## src/rtl/router_input_arbiter.sv

```systemverilog
// Round-robin N:1 arbiter that merges independent valid/ready message streams into one
// registered valid/ready stream for the router, with same-edge drain-and-reload for full throughput.
module router_input_arbiter #(
    parameter int p_nbits   = 32,
    parameter int p_ninputs = 4
) (
    input  logic                         clk,
    input  logic                         reset,
    input  logic [p_ninputs-1:0]         valid_in,
    input  logic [p_nbits-1:0]           message_in [p_ninputs],
    output logic [p_ninputs-1:0]         ready_out,
    output logic                         valid_out,
    output logic [p_nbits-1:0]           message_out,
    input  logic                         ready_in,
    output logic [$clog2(p_ninputs)-1:0] grant_id
);

    localparam int IW  = $clog2(p_ninputs);
    localparam int IW1 = IW + 1;
    localparam logic [IW-1:0] LAST_ID = IW'(p_ninputs - 1);
    localparam logic [IW:0]   NIN     = IW1'(p_ninputs);

    logic [IW-1:0] ptr;
    logic [IW-1:0] grant_idx;
    logic          grant_valid;
    logic          can_load;
    logic          load;
    logic [IW:0]   scan_idx;

    // Rotated priority search: scanning from the highest offset down lets the
    // offset closest to ptr overwrite, so it wins.
    always_comb begin
        grant_valid = 1'b0;
        grant_idx   = '0;
        scan_idx    = '0;
        for (int k = p_ninputs - 1; k >= 0; k--) begin
            scan_idx = {1'b0, ptr} + IW1'(k);
            if (scan_idx >= NIN) begin
                scan_idx = scan_idx - NIN;
            end
            if (valid_in[scan_idx[IW-1:0]]) begin
                grant_valid = 1'b1;
                grant_idx   = scan_idx[IW-1:0];
            end
        end
    end

    // An empty output register, or one draining on this edge, may accept a new message.
    always_comb begin
        can_load = !valid_out || ready_in;
        load     = !reset && can_load && grant_valid;
    end

    always_comb begin
        ready_out = '0;
        for (int i = 0; i < p_ninputs; i++) begin
            ready_out[i] = load && (grant_idx == IW'(i));
        end
    end

    // ptr only advances on a load, so a waiting input keeps its turn across stalls.
    always_ff @(posedge clk) begin
        if (reset) begin
            valid_out   <= 1'b0;
            message_out <= '0;
            grant_id    <= '0;
            ptr         <= '0;
        end else if (load) begin
            valid_out   <= 1'b1;
            message_out <= message_in[grant_idx];
            grant_id    <= grant_idx;
            ptr         <= (grant_idx == LAST_ID) ? '0 : grant_idx + IW'(1);
        end else if (valid_out && ready_in) begin
            valid_out   <= 1'b0;
        end
    end

endmodule

```

## config.mk

```make
export PLATFORM = asap7
export DESIGN_NAME = router_input_arbiter
export DESIGN_NICKNAME = d
export VERILOG_FILES = /design/src/rtl/router_input_arbiter.sv
export SDC_FILE = /design/constraint.sdc
export NUM_CORES = 1
export LEC_CHECK = 0
export BUFFER_PORTS_ARGS = -buffer_cell BUFx4_ASAP7_75t_R
export CAP_MARGIN = 20
export CORE_UTILIZATION = 48
export CORNER = WC
export CTS_CLUSTER_DIAMETER = 30
export DETAILED_ROUTE_END_ITERATION = 8
export PLACE_DENSITY_LB_ADDON = 0.2
export SYNTH_ARGS = -nofsm -noshare
export SYNTH_HDL_FRONTEND = slang
export SYNTH_SLANG_ARGS = --single-unit
```

## constraint.sdc

```tcl
# times in ps, capacitances in fF
create_clock -name clk -period 490 [get_ports clk]
set_input_delay 24.5 -clock clk [delete_from_list [all_inputs] [get_ports clk]]
set_output_delay 24.5 -clock clk [all_outputs]
set_load 2 [all_outputs]
```

## asap7_excerpts/config.mk

```make
# Some lines of asap7/config.mk
# The design's config.mk overrides what is set with ?=.
export DONT_USE_CELLS          = *x1p*_ASAP7* *xp*_ASAP7*
export DONT_USE_CELLS          += SDF* ICG*
export IO_PLACER_H             ?= M4
export IO_PLACER_V             ?= M5
export MIN_ROUTING_LAYER       ?= M2
export MIN_CLK_ROUTING_LAYER   ?= M4
export MAX_ROUTING_LAYER       ?= M7
```

## asap7_excerpts/tech.lef

```lef
# Some lines of asap7/lef/asap7_tech_1x_201209.lef
LAYER M1
  TYPE ROUTING ;
  DIRECTION VERTICAL ;
  PITCH 0.036 ;
  WIDTH 0.018 ;
END M1
LAYER M2
  TYPE ROUTING ;
  DIRECTION HORIZONTAL ;
  WIDTH 0.018 ;
  PITCH 0.045 0.036 ;
END M2
LAYER M3
  TYPE ROUTING ;
  DIRECTION VERTICAL ;
  PITCH 0.036 ;
  WIDTH 0.018 ;
END M3
LAYER M4
  TYPE ROUTING ;
  DIRECTION HORIZONTAL ;
  PITCH 0.048 ;
  WIDTH 0.024 ;
END M4
LAYER M5
  TYPE ROUTING ;
  DIRECTION VERTICAL ;
  PITCH 0.048 ;
  WIDTH 0.024 ;
END M5
LAYER M6
  TYPE ROUTING ;
  DIRECTION HORIZONTAL ;
  PITCH 0.064 ;
  WIDTH 0.032 ;
END M6
LAYER M7
  TYPE ROUTING ;
  DIRECTION VERTICAL ;
  PITCH 0.064 ;
  WIDTH 0.032 ;
  TYPE ROUTING ;
  DIRECTION VERTICAL ;
END M7
# Some lines of asap7/lef/asap7sc7p5t_28_R_1x_220121a.lef
SITE asap7sc7p5t
  CLASS CORE ;
  SIZE 0.054 BY 0.270 ;
END asap7sc7p5t
```

## asap7_excerpts/setRC.tcl

```tcl
# Some lines of asap7/setRC.tcl
# Resistance in kohm and capacitance in fF, per um of wire. Final timing uses extracted values instead.
set_layer_rc -layer M2 -resistance 4.62311E-02 -capacitance 1.84542E-01
set_layer_rc -layer M3 -resistance 3.63251E-02 -capacitance 1.53955E-01
set_layer_rc -layer M4 -resistance 2.03083E-02 -capacitance 1.89434E-01
set_layer_rc -layer M5 -resistance 1.93005E-02 -capacitance 1.71593E-01
set_layer_rc -layer M6 -resistance 1.18619E-02 -capacitance 1.76146E-01
set_layer_rc -layer M7 -resistance 1.25311E-02 -capacitance 1.47030E-01
set_wire_rc -signal -resistance 3.23151E-02 -capacitance 1.73323E-01
set_wire_rc -clock -resistance 5.13971E-02 -capacitance 1.44549E-01
```

## asap7_excerpts/cells.lib

```liberty
/* An excerpt, not the whole library; the values are those that the flow read. It holds, for a
   selection of cell families, the type with the most total area after synthesis of the first run.
   It also covers part of the worst setup path after synthesis of the first run. Delay tables are
   given for some arcs of that path, cut to the rows and columns near its slews and loads. Where
   several tables fit an arc's edges, the slowest sets its delay; tables that set no delay on this
   path are left out. The other tables are samples, cut to their first index points. Units and
   nominal conditions, the same in each file, are given once. Everything else is left out. */
/* asap7/lib/NLDM/asap7sc7p5t_AO_RVT_SS_nldm_211120.lib.gz */
library (asap7sc7p5t_AO_RVT_SS_nldm_211120) {
  delay_model : table_lookup;
  capacitive_load_unit (1,ff);
  leakage_power_unit : "1pW";
  time_unit : "1ps";
  voltage_unit : "1V";
  nom_temperature : 100;
  nom_voltage : 0.63;
  operating_conditions (PVT_0P63V_100C) {
    process : 1;
    temperature : 100;
    voltage : 0.63;
  }
  lu_table_template (delay_template_7x7_x1) {
    variable_1 : input_net_transition;
    variable_2 : total_output_net_capacitance;
  }
  cell (AO21x1_ASAP7_75t_R) {
    area : 0.08748;
    leakage_power () {
      value : 1595.57;
    }
    pin (Y) {
      direction : output;
      function : "(A1 * A2) + (B)";
    }
    pin (A1) {
      direction : input;
      capacitance : 0.514506;
    }
    pin (A2) {
      direction : input;
      capacitance : 0.528252;
    }
    pin (B) {
      direction : input;
      capacitance : 0.529141;
    }
  }
  cell (AO32x1_ASAP7_75t_R) {
    area : 0.11664;
    pin (Y) {
      direction : output;
      function : "(A1 * A2 * A3) + (B1 * B2)";
      timing () {
        related_pin : "A2";
        timing_sense : positive_unate;
        timing_type : combinational;
        when : "(A1 * A3 * B1 * !B2)";
        cell_fall (delay_template_7x7_x1) {
          index_1 ("5, 10, 20");
          index_2 ("0.72, 1.44");
          values ( \
            "41.8006, 47.0483", \
            "43.2386, 48.4851", \
            "45.7238, 50.9727" \
          );
        }
      }
    }
    pin (A1) {
      direction : input;
      capacitance : 0.466978;
    }
    pin (A2) {
      direction : input;
      capacitance : 0.382854;
    }
    pin (A3) {
      direction : input;
      capacitance : 0.431154;
    }
    pin (B1) {
      direction : input;
      capacitance : 0.415392;
    }
    pin (B2) {
      direction : input;
      capacitance : 0.373094;
    }
  }
}
/* asap7/lib/NLDM/asap7sc7p5t_INVBUF_RVT_SS_nldm_220122.lib.gz */
library (asap7sc7p5t_INVBUF_RVT_SS_nldm_211120) {
  lu_table_template (delay_template_7x7_x1) {
    variable_1 : input_net_transition;
    variable_2 : total_output_net_capacitance;
  }
  cell (BUFx2_ASAP7_75t_R) {
    area : 0.0729;
    leakage_power () {
      value : 1885.9;
    }
    pin (Y) {
      direction : output;
      function : "A";
      timing () {
        related_pin : "A";
        timing_sense : positive_unate;
        timing_type : combinational;
        cell_fall (delay_template_7x7_x1) {
          index_1 ("10, 20, 40, 80");
          index_2 ("1.44, 2.88, 5.76, 11.52");
          values ( \
            "29.3422, 33.9744, 41.8852, 56.3616", \
            "32.9584, 37.607, 45.5072, 60.0092", \
            "39.9892, 44.6455, 52.5143, 66.8659", \
            "51.0861, 56.051, 64.2226, 78.8034" \
          );
        }
      }
    }
    pin (A) {
      direction : input;
      capacitance : 0.5065;
    }
  }
  cell (INVx1_ASAP7_75t_R) {
    area : 0.04374;
    leakage_power () {
      value : 707.158;
    }
    pin (Y) {
      direction : output;
      function : "!A";
    }
    pin (A) {
      direction : input;
      capacitance : 0.578766;
    }
  }
}
/* asap7/lib/NLDM/asap7sc7p5t_OA_RVT_SS_nldm_211120.lib.gz */
library (asap7sc7p5t_OA_RVT_SS_nldm_211120) {
  cell (OA211x2_ASAP7_75t_R) {
    area : 0.11664;
    leakage_power () {
      value : 2244.72;
    }
    pin (Y) {
      direction : output;
      function : "(A1 * B * C) + (A2 * B * C)";
    }
    pin (A1) {
      direction : input;
      capacitance : 0.452518;
    }
    pin (A2) {
      direction : input;
      capacitance : 0.481403;
    }
    pin (B) {
      direction : input;
      capacitance : 0.364942;
    }
    pin (C) {
      direction : input;
      capacitance : 0.375156;
    }
  }
}
/* asap7/lib/NLDM/asap7sc7p5t_SEQ_RVT_SS_nldm_220123.lib */
library (asap7sc7p5t_SEQ_RVT_SS_nldm_220123) {
  lu_table_template (delay_template_7x7) {
    variable_1 : input_net_transition;
    variable_2 : total_output_net_capacitance;
  }
  power_lut_template (passive_power_template_7x1) {
    variable_1 : input_transition_time;
  }
  cell (DFFHQNx1_ASAP7_75t_R) {
    area : 0.2916;
    leakage_power () {
      value : 3148.24;
    }
    pin (QN) {
      direction : output;
      function : "IQN";
      timing () {
        related_pin : "CLK";
        timing_sense : non_unate;
        timing_type : rising_edge;
        cell_fall (delay_template_7x7) {
          index_1 ("5, 10");
          index_2 ("2.88, 5.76");
          values ( \
            "90.3294, 109.369", \
            "92.1511, 111.196" \
          );
        }
      }
    }
    pin (CLK) {
      direction : input;
      capacitance : 0.446638;
      internal_power () {
        when : "(!D * !QN)";
        fall_power (passive_power_template_7x1) {
          index_1 ("5, 10");
          values ( \
            "0.451302, 0.449199" \
          );
        }
      }
    }
    pin (D) {
      direction : input;
      capacitance : 0.524726;
    }
    ff (IQN,IQNN) {
      clocked_on : "CLK";
      next_state : "!D";
    }
  }
}
/* asap7/lib/NLDM/asap7sc7p5t_SIMPLE_RVT_SS_nldm_211120.lib.gz */
library (asap7sc7p5t_SIMPLE_RVT_SS_nldm_211120) {
  lu_table_template (delay_template_7x7_x1) {
    variable_1 : input_net_transition;
    variable_2 : total_output_net_capacitance;
  }
  cell (AND4x1_ASAP7_75t_R) {
    area : 0.10206;
    pin (Y) {
      direction : output;
      function : "(A * B * C * D)";
      timing () {
        related_pin : "A";
        timing_sense : positive_unate;
        timing_type : combinational;
        cell_rise (delay_template_7x7_x1) {
          index_1 ("40, 80, 160");
          index_2 ("1.44, 2.88, 5.76");
          values ( \
            "54.798, 65.6762, 85.3369", \
            "64.7437, 75.8849, 95.6346", \
            "79.0489, 90.3428, 110.187" \
          );
        }
      }
    }
    pin (A) {
      direction : input;
      capacitance : 0.553061;
    }
    pin (B) {
      direction : input;
      capacitance : 0.510941;
    }
    pin (C) {
      direction : input;
      capacitance : 0.507309;
    }
    pin (D) {
      direction : input;
      capacitance : 0.526481;
    }
  }
  cell (NOR3x1_ASAP7_75t_R) {
    area : 0.16038;
    pin (Y) {
      direction : output;
      function : "(!A * !B * !C)";
      timing () {
        related_pin : "A";
        timing_sense : negative_unate;
        timing_type : combinational;
        cell_fall (delay_template_7x7_x1) {
          index_1 ("40, 80");
          index_2 ("1.44, 2.88, 5.76");
          values ( \
            "27.818, 35.7612, 49.8393", \
            "37.7588, 48.6215, 65.2838" \
          );
        }
      }
    }
    pin (A) {
      direction : input;
      capacitance : 1.23665;
    }
    pin (B) {
      direction : input;
      capacitance : 1.19875;
    }
    pin (C) {
      direction : input;
      capacitance : 1.15363;
    }
  }
}
```

== Cells and area after synthesis of the first run, for the excerpt's cell types ==
Instances and area
  DFFHQNx1: number 37, area 10.789 µm²
  OA211x2: number 81, area 9.448 µm²
  AO21x1: number 43, area 3.762 µm²
  BUFx2: number 47, area 3.426 µm²
  INVx1: number 44, area 1.925 µm²
  AO32x1: number 11, area 1.283 µm²
  NOR3x1: number 1, area 0.160 µm²
  AND4x1: number 1, area 0.102 µm²
  types not in the excerpt (19): number 100, area 11.737 µm²
  all cells: number 365, area 42.632 µm²

== Cell delays on the worst setup path before layout of the first run ==
Ideal clock, no wire load.
Launch
  kind: reg-to-reg
  launch clock arrival: 0.0 ps
Arcs
  DFFHQNx1: timing arc CLK to QN, edges rise to fall, input slew 0.0 ps, load capacitance 3.56 fF, arc delay 93.0 ps
  INVx1: timing arc A to Y, edges fall to rise, input slew 61.2 ps, load capacitance 2.80 fF, arc delay 43.2 ps
  AND4x1: timing arc A to Y, edges rise to rise, input slew 54.0 ps, load capacitance 2.60 fF, arc delay 67.1 ps
  NOR3x1: timing arc A to Y, edges rise to fall, input slew 49.1 ps, load capacitance 3.63 fF, arc delay 42.5 ps
  BUFx2: timing arc A to Y, edges fall to fall, input slew 55.2 ps, load capacitance 5.58 fF, arc delay 56.5 ps
  OR3x1: timing arc A to Y, edges fall to fall, input slew 35.5 ps, load capacitance 0.38 fF, arc delay 44.9 ps
  AO32x1: timing arc A2 to Y, edges fall to fall, input slew 15.6 ps, load capacitance 0.51 fF, arc delay 43.1 ps
  BUFx2: timing arc A to Y, edges fall to fall, input slew 16.6 ps, load capacitance 0.52 fF, arc delay 28.8 ps
End of the path
  data arrival time: 419.0 ps
  required time: 481.5 ps
  slack: 62.5 ps

==> results of run 1 <==
metal layers:
metal,up-vias,routed length (µm),GRT usage,share of wire
M1,1696,-,-,-
M2,2326,464,0.273,0.34
M3,465,604,0.231,0.44
M4,110,197,0.0457,0.14
M5,0,113,0.0665,0.082
M6,0,0,0,0
M7,-,0,0,0
placed cells by master, fill, tap and decap left out, drive strengths merged:
cell type,synthesis,layout
BUF,52,202
OA211,81,81
INV,44,46
AO21,43,43
DFFHQN,37,37
OR3,20,20
NOR2,17,17
AO222,16,16
AO32,11,11
OA21,7,8
AO221,8,8
AND3,7,7
AND2,5,5
NAND2,3,3
AO22,3,3
AOI221,2,2
OA31,1,2
OA222,2,2
AND4,1,1
OR4,1,1
OR2,1,1
OAI21,1,1
NOR3,1,1
XNOR2,1,1
final timing paths:
kind / from / end
worst max-delay path: ptr[1]$_SDFFE_PP0P_ / ready_out[3]
worst min-delay path: message_in[3] / message_out[3]$_SDFFE_PP0P_
worst max register to register: ptr[1]$_SDFFE_PP0P_ / message_out[25]$_SDFFE_PP0P_
worst min register to register: message_out[4]$_SDFFE_PP0P_ / message_out[4]$_SDFFE_PP0P_
area by class of cell:
type                            count  area share
Multi-Input combinational cell    234       0.428
Timing Repair Buffer              196       0.317
Sequential cell                    37       0.175
Tap cell                           68      0.0322
Inverter                           44      0.0312
Clock buffer                        6      0.0130
Clock inverter                      2     0.00284
registers in the layout, summed over array words and instances (netlist names):
register	count
valid_out	1
ptr	2
grant_id	2
message_out	32
tightest hold or removal path: stages:
cell     delay, ps
BUFx4           34
AO21x1          30
AO221x1         34
logic make-up after synthesis:
logic type / count (synthesis)
AND/OR/NAND/NOR: 56
XOR/XNOR: 1
AO/OA/AOI/OAI: 175
flip-flops: 37
buffers and inverters: 96
power by group through the flow:
| stage | registers [µW] | logic (µW) | clock network, µW |
|---|---|---|---|
| floorplan | 97.1 | 97.6 | 0 |
| global placement | 97.9 | 141 | 0 |
| detailed placement | 98.1 | 143 | 0 |
| CTS | 94.8 | 148 | 52.6 |
| global route | 95.6 | 154 | 54.5 |
| finish | 94.8 | 148 | 52.6 |
metrics by stage:
stage | setup WS [ps] | hold slack [ps] | TNS, ps | std cells | util
after global routing | -0.647 | 2.82 | -0.647 | 587 | 0.715
final | 11.5 | 7.66 | 0 | 587 | 0.715
after detailed placement | 31.1 | 88.8 | 0 | 564 | 0.686
after global placement | 36.8 | 88.9 | 0 | 564 | 0.686
after CTS | 3.43 | 6.78 | 0 | 586 | 0.714
after floorplan | 62.5 | 50.7 | 0 | 365 | -
timing repair:
| action | 4_1_cts | 5_1_grt |
|---|---|---|
| hold endpoints to repair | 4 | 0 |
| hold buffers | 4 | 0 |
| cloned | 2 | 0 |
| setup buffers | 8 | 1 |
| setup endpoints to repair | 4 | 3 |
| gates resized for setup | 3 | 2 |
| pin swaps | 3 | 1 |
==> results.yml, run 1 <==
logic_synthesis:
  synth_xor_area_frac: 0.00376
  async_flop_share: 0
  synthDistinctLibCells: 27
  synth_area_leaders: "DFFHQNx1 25%, OA211x2 22%, AO21x1 8.8%, BUFx2 8.0%, AO222x2 6.6%"
  yosys_warnings: 1
  synth_fa_ha_area_frac: 0
  postSynthCellCount: 365
  synth-compound-area-share: 0.485
  synth.avg_cell_area_um2: 0.117
  postSynthNetCount: 500
  ys_ff_latch: 37
  yosysSeqAreaShare: 0.253
  synthSimpleGateAreaFrac: 0.119
  synth-main-ff-cell: "DFFHQNx1"
  synth_comb_area_leader: "compound AO/OA/AOI/OAI gates"
  synth_common_cells: "81 x OA211x2, 47 x BUFx2, 44 x INVx1, 43 x AO21x1, 37 x DFFHQNx1"
  synth.cell_area_um2: 42.6
  yosysTopAreaCell: "DFFHQNx1"
  synth.top_cell.area_share: 0.253
  yosysMostFrequentCell: "OA211x2"
global_routing:
  first_global_vias: 4385
  grt_remaining_overflow: 0
  grt_max_degree: 49
  grt_pass1_wl_um: 2140
  track_usage: 0.125
sta:
  finalHoldViolCount: 0
  max_freq_mhz: 2090
  period_minus_slack_ps: 478
  period_share: 0.976
  slew_violations: 0
  tightest_slew_ps: 179
  relSlewSlack: 0.440
  fin_skew_ps: 9.21
  setup_viol: 0
final_layout:
  multi_input_area_um2: 26.4
  fin_nets: 653
  diodes: 0
  drive_above_1_share: 0.630
  synthToLayoutAreaGrowth_pct: 44.6
  fillers: 490
  regArea_um2: 10.8
  design_area_um2: 61.7
critical_path:
  critPathKind: "register to output port"
  timing.critical_path.cells: "BUFx3 -> AO221x2 -> NOR3x2 -> AND3x2 -> BUFx4"
  crit_slowest_cell: "DFFHQNx1"
  critPathBufInv: 2
  reg2reg_depth: 6
  reg2reg_slack_ps: 38
  cp_top_family: "simple AND/OR/NAND/NOR gates"
  end_kind: "output port"
  start_kind: "register"
  critPathArrivalTime_ps: 454
  critPathMaxFanout: 8
  cp.required_ps: 466
  path_depth: 5
  max_stage_delay_ps: 105
detailed_routing:
  via_per_inst: 7.83
  firstDrtPassIters: 4
  drc: 0
  wl_um: 1380
  post_drt_wl_per_cell_um: 2.35
  via_count: 4597
  drtIter0Drc: 163
  ant_nets: 0
floorplanning:
  rows: 34
  die-area_um2: 131
  start_util: 0.494
  die_h_um: 11.4
  coreArea_um2: 86.3
  io_pins: 174
  die_w_um: 11.4
place:
  portBuffers: 173
  hpwl_um: 989
  dpl_cell_area_um2: 59.2
  globalplace.congestion: 0.553
clock_network:
  cts_max_level: 2
  cts_max_path_buffers: 2
  clockRootBuffer: "BUFx2"
  clk_latency_ps: 83
  cts_tree: "done"
  numCtsBuffers: 5
  cts.clk_slew.worst_paths_ps: 63
  cts_sinks: 37
hold_path:
  holdCritPathClass: "input port to register"
  whs_path_depth: 3
power_and_ir_drop:
  power.share.clock: 0.178
  comb_power_share: 0.501
  p_total_uw: 296
  seq_power_share: 0.321
  p_per_area_nw_per_um2: 4790
  power.internal_uw: 202
  ir_drop_mv: 2.10
  power_switching_uw: 93.2
  p_leak_uw: 0.802
  switching_share: 0.315
job:
  cap_violations: 0
outcome:
  status: "complete, no violations"
(Power assumes the default switching activity.)
==> inputs of run 2 (changes only) <==
--- a/config.mk
+++ b/config.mk
@@ -13,2 +13,3 @@
 export DETAILED_ROUTE_END_ITERATION = 8
+export GPL_TIMING_DRIVEN = 0
 export PLACE_DENSITY_LB_ADDON = 0.2
--- a/constraint.sdc
+++ b/constraint.sdc
@@ -4,2 +4,2 @@
 set_output_delay 24.5 -clock clk [all_outputs]
-set_load 2 [all_outputs]
+set_load 1 [all_outputs]
==> results.yml, run 2 (synthesis results as in run 1) <==
hold_path:
  hp-start: "message_in[58]"
  whs_path_depth: 3
  holdCritPathClass: "input port to register"
  worstHoldEndpoint: "message_out[26]$_SDFFE_PP0P_"
critical_path:
  cp_top_family: "buffers and inverters"
  worst_path_most_repeated_cell: "BUFx2"
  reg2reg_depth: 8
  critPathMaxFanout: 4
  cp.required_ps: 466
  r2r_end: "message_out[30]$_SDFFE_PP0P_"
  critPathKind: "register to output port"
  end_kind: "output port"
  worstReg2RegStart: "ptr[1]$_SDFFE_PP0P_"
  reg2reg_slack_ps: 3
  start_kind: "register"
  crit_slowest_cell: "DFFHQNx1"
  max_stage_delay_ps: 115
  timing.critical_path.cells: "BUFx3 -> BUFx2 -> AOI221x1 -> OA21x2 -> AND3x1 -> BUFx2 -> BUFx4"
  critPathArrivalTime_ps: 464
  critPathBufInv: 4
final_layout:
  design_area_um2: 65.7
  largest_reg_flops: 32
  diodes: 0
  final_common_cell: "BUFx4"
  top_register: "message_out"
  synthToLayoutAreaGrowth_pct: 54.0
  multi_input_area_um2: 26.0
  drive_above_1_share: 0.657
  regArea_um2: 10.8
  fin_util: 0.761
  top_regs: "message_out x32, grant_id x2, ptr x2"
  final_cell_mix: "173 x BUFx4, 81 x OA211x2, 69 x BUFx2, 43 x INVx1, 43 x AO21x1"
  fillers: 454
  fin_nets: 703
sta:
  slew_violations: 0
  tns_ps: 0
  relSlewSlack: 0.669
  setup_viol: 0
  fin_skew_ps: 9.25
  period_minus_slack_ps: 489
  tightest_slew_ps: 106
  rsz0062_at_grt: "yes"
  period_share: 0.997
  max_freq_mhz: 2050
  finalHoldViolCount: 0
place:
  hpwl_um: 1090
  dpl_cell_area_um2: 62.3
  globalplace.congestion: 0.563
  portBuffers: 173
floorplanning:
  io_pins: 174
  die-area_um2: 131
  start_util: 0.494
  rows: 34
  die_h_um: 11.4
  die_w_um: 11.4
  coreArea_um2: 86.3
detailed_routing:
  drc: 0
  firstDrtPassIters: 4
  post_drt_wl_per_cell_um: 2.26
  drtIter0Drc: 126
  wl_m3_um: 670
  wl_um: 1440
  m2_length_um: 495
  via_per_inst: 7.49
  dr_wl_m4_um: 169
  ant_nets: 0
  via_count: 4770
global_routing:
  grt_pass1_wl_um: 2190
  first_global_vias: 4514
  grt_max_degree: 13
  grt_remaining_overflow: 0
  track_usage: 0.128
clock_network:
  numCtsBuffers: 5
  cts_tree: "done"
  clockRootBuffer: "BUFx2"
  cts_max_path_buffers: 2
  cts.clk_slew.worst_paths_ps: 61
  cts_max_level: 2
  cts_sinks: 37
  clk_latency_ps: 82
power_and_ir_drop:
  power.internal_uw: 222
  ir_drop_mv: 2.27
  switching_share: 0.289
  p_per_area_nw_per_um2: 4780
  power.share.clock: 0.200
  comb_power_share: 0.498
  p_total_uw: 314
  p_leak_uw: 0.878
  power_switching_uw: 90.6
  seq_power_share: 0.302
outcome:
  status: "complete, no violations"
job:
  cap_violations: 0
-- run 2: changes by cell type in the layout (fill, tap and decap cells not counted), sizes merged --
cell  delta
OA21     -1
BUF     +54
OA31     -1
INV      -2
-- run 2: how the worst max path moves through the flow --
stage,from,endpoint,slack (ps),cells after the start
after global routing,ptr[1]$_SDFFE_PP0P_,ready_out[3],-7,7
after detailed placement,ptr[1]$_SDFFE_PP0P_,message_out[30]$_SDFFE_PP0P_,23,7
after CTS,ptr[1]$_SDFFE_PP0P_,ready_out[3],-5,6
final,ptr[1]$_SDFFE_PP0P_,ready_out[3],1,7
after global placement,ptr[1]$_SDFFE_PP0P_,message_out[30]$_SDFFE_PP0P_,25,7
after floorplan,ptr[1]$_SDFFE_PP0P_,message_out[18]$_SDFFE_PP0P_,63,7
-- run 2: worst min-delay path: stages --
cell and delay, ps:
BUFx4 34, AO21x1 30, AO221x1 34
-- run 2: stage by stage --
| step | setup WS [ps] | instances | hold WS (ps) |
|---|---|---|---|
| detailed placement | 23.5 | 606 | 88.1 |
| global route | -7.26 | 637 | 3.05 |
| floorplan | 62.5 | 365 | 50.7 |
| global placement | 24.9 | 606 | 87.8 |
| finish | 1.28 | 637 | 8.75 |
| CTS | -5.10 | 626 | 9.39 |
-- run 2: repair_timing --
item / 4_1_cts / 5_1_grt
setup buffers: 10 / 11
pin swaps: 2 / 6
hold buffers: 4 / 0
hold endpoints to repair: 4 / 0
setup endpoints to repair: 4 / 17
resized for setup: 4 / 11
-- run 2: power groups by stage --
stage / clock (µW) / combinational [µW] / sequential, µW
after floorplan: 0 / 92.9 / 97.1
after global placement: 0 / 146 / 97.7
after detailed placement: 0 / 147 / 98.0
after CTS: 62.5 / 151 / 94.8
after global routing: 64.5 / 162 / 95.5
final: 62.6 / 156 / 94.9
-- run 2: layer usage --
layer,vias up,share of wire,GRT usage
M2,2433,0.34,0.272
M3,437,0.47,0.254
M5,0,0.072,0.0544
M1,1791,-,-
M6,0,0,0
M7,-,0,0
M4,109,0.12,0.0433
-- run 2: cell type report --
cell class	instances	share of cell area
Tap cell	68	0.0302
Inverter	44	0.0295
Buffer	50	0.0635
Clock buffer	8	0.0184
Multi-Input combinational cell	232	0.397
Sequential cell	37	0.164
Timing Repair Buffer	198	0.297
==> inputs of run 3 (changes only) <==
Settings changed: BUFFER_PORTS_ARGS -buffer_cell BUFx4_ASAP7_75t_R to not set, CORE_UTILIZATION 48 to 55, DONT_BUFFER_PORTS set to 1, GPL_TIMING_DRIVEN 0 to not set.
==> results.yml, run 3 (synthesis results as in run 1) <==
place:
  dpl_cell_area_um2: 41.9
  globalplace.congestion: 0.535
  portBuffers: 0
  hpwl_um: 848
  dp_cells: 393
detailed_routing:
  wl_m3_um: 544
  via_count: 4054
  wl_um: 1230
  m2_length_um: 377
  drtIter0Drc: 108
  dr_wl_m4_um: 195
  post_drt_wl_per_cell_um: 2.66
  drc: 0
  via_per_inst: 8.76
  firstDrtPassIters: 4
  ant_nets: 0
global_routing:
  grt_max_degree: 38
  use_m3: 0.229
  gr-max-usage-layer: "M2"
  first_global_vias: 3734
  grt_pass1_wl_um: 1750
  gr-usage-m2: 0.251
  use_m4: 0.0506
  track_usage: 0.120
  grt_remaining_overflow: 0
floorplanning:
  die_h_um: 10.8
  rows: 32
  die_w_um: 10.8
  die-area_um2: 117
  coreArea_um2: 75.6
  io_pins: 174
  start_util: 0.564
critical_path:
  start_kind: "register"
  reg2reg_slack_ps: 8
  critPathMaxFanout: 21
  max_stage_delay_ps: 110
  end_kind: "register"
  r2r_end: "message_out[3]$_SDFFE_PP0P_"
  crit_slowest_cell: "DFFHQNx1"
  reg2reg_depth: 8
  timing.critical_path.cells: "BUFx3 -> OAI21x1 -> AO221x2 -> BUFx6f -> OA211x2 -> AO21x1 -> AO221x1 -> BUFx2"
  critPathKind: "register to register"
  worstReg2RegStart: "ptr[1]$_SDFFE_PP0P_"
  cp.required_ps: 571
  critPathArrivalTime_ps: 562
final_layout:
  fillers: 427
  top_regs: "message_out x32, grant_id x2, ptr x2"
  final_cell_mix: "81 x OA211x2, 75 x BUFx2, 43 x INVx1, 43 x AO21x1, 37 x DFFHQNx1"
  largest_reg_flops: 32
  drive_above_1_share: 0.516
  fin_nets: 533
  stdcell_count: 463
  final_common_cell: "OA211x2"
  diodes: 0
  synthToLayoutAreaGrowth_pct: 11.3
  design_area_um2: 47.5
  top_register: "message_out"
clock_network:
  clockRootBuffer: "BUFx2"
  cts.clk_slew.worst_paths_ps: 54
  numCtsBuffers: 5
  cts_tree: "done"
  cts_max_path_buffers: 2
  cts_sinks: 37
  clk_latency_ps: 78
  cts_max_level: 2
job:
  cap_violations: 0
sta:
  period_minus_slack_ps: 482
  fin_skew_ps: 7.60
  holdWs_ps: 7.65
  finalHoldViolCount: 0
  tns_ps: 0
  period_share: 0.983
  rsz0062_at_grt: "no"
  max_freq_mhz: 2080
  setup_viol: 0
  tightest_slew_ps: 148
  slew_violations: 0
  relSlewSlack: 0.538
outcome:
  status: "complete, no violations"
hold_path:
  whs_path_depth: 3
  worstHoldEndpoint: "message_out[3]$_SDFFE_PP0P_"
  hp-start: "message_in[67]"
  holdCritPathClass: "input port to register"
power_and_ir_drop:
  p_leak_uw: 0.528
  p_total_uw: 243
  p_per_area_nw_per_um2: 5110
  ir_drop_mv: 1.35
## run 3: cell count changes in the layout (fill, tap and decap cells not counted), moves of 2 or more
cell and delta:
BUFx4 -173, BUFx2 +6, BUFx6f -4, BUFx10 -2
## run 3: per-stage QoR
stage          setup WS (ps)  utilization
6_report                8.33        0.628
4_1_cts                 4.64        0.614
3_5_place_dp            48.3        0.554
2_1_floorplan           62.5            -
3_3_place_gp            55.5        0.554
5_1_grt                 1.85        0.628
## run 3: power breakdown
| part | switching, µW | total, µW | leakage, µW | internal (µW) |
|---|---|---|---|---|
| clock network | 23.3 | 36.6 | 0.00860 | 13.3 |
| registers | 6.20 | 94.9 | 0.106 | 88.5 |
| logic | 51.2 | 111 | 0.414 | 59.5 |
## run 3: repair_timing
action | in CTS | in global routing
setup endpoints to repair | 3 | 3
hold buffers | 51 | 2
cloned | 0 | 2
setup buffers | 2 | 5
pin swaps | 1 | 1
gates resized for setup | 1 | 3
endpoints found under the hold margin | 25 | 2
## run 3: cell type report
type                    count  area [µm²]  share of cell area
clock buffers               7       0.554              0.0117
clock inverters             1      0.0729             0.00154
inverters                  44        1.94              0.0409
multi-input cells         234        26.4               0.556
flip-flops and latches     37        10.8               0.227
well taps                  64        1.87              0.0393
repair buffers             76        5.85               0.123
## run 3: routing by layer
layer  vias to the layer above  share of wire
M5                           0          0.092
M2                        2044           0.31
M6                           0              0
M1                        1456              -
M7                           -              0
M4                         121           0.16
M3                         433           0.44
## run 3: critical path: cells and delay by family, from the launching register on
kind | cells | cell delay, ps
AO/OA/AOI/OAI | 5 | 245
buffers and inverters | 3 | 126
flip-flops | 1 | 110
## run 3: how the worst max path moves through the flow
stage | to | slack, ps | from
2_1_floorplan | message_out[18]$_SDFFE_PP0P_ | 63 | ptr[1]$_SDFFE_PP0P_
3_3_place_gp | message_out[7]$_SDFFE_PP0P_ | 56 | ptr[1]$_SDFFE_PP0P_
3_5_place_dp | message_out[15]$_SDFFE_PP0P_ | 48 | ptr[1]$_SDFFE_PP0P_
4_1_cts | ready_out[3] | 5 | ptr[0]$_SDFFE_PP0P_
5_1_grt | ready_out[3] | 2 | ptr[1]$_SDFFE_PP0P_
6_report | message_out[3]$_SDFFE_PP0P_ | 8 | ptr[1]$_SDFFE_PP0P_
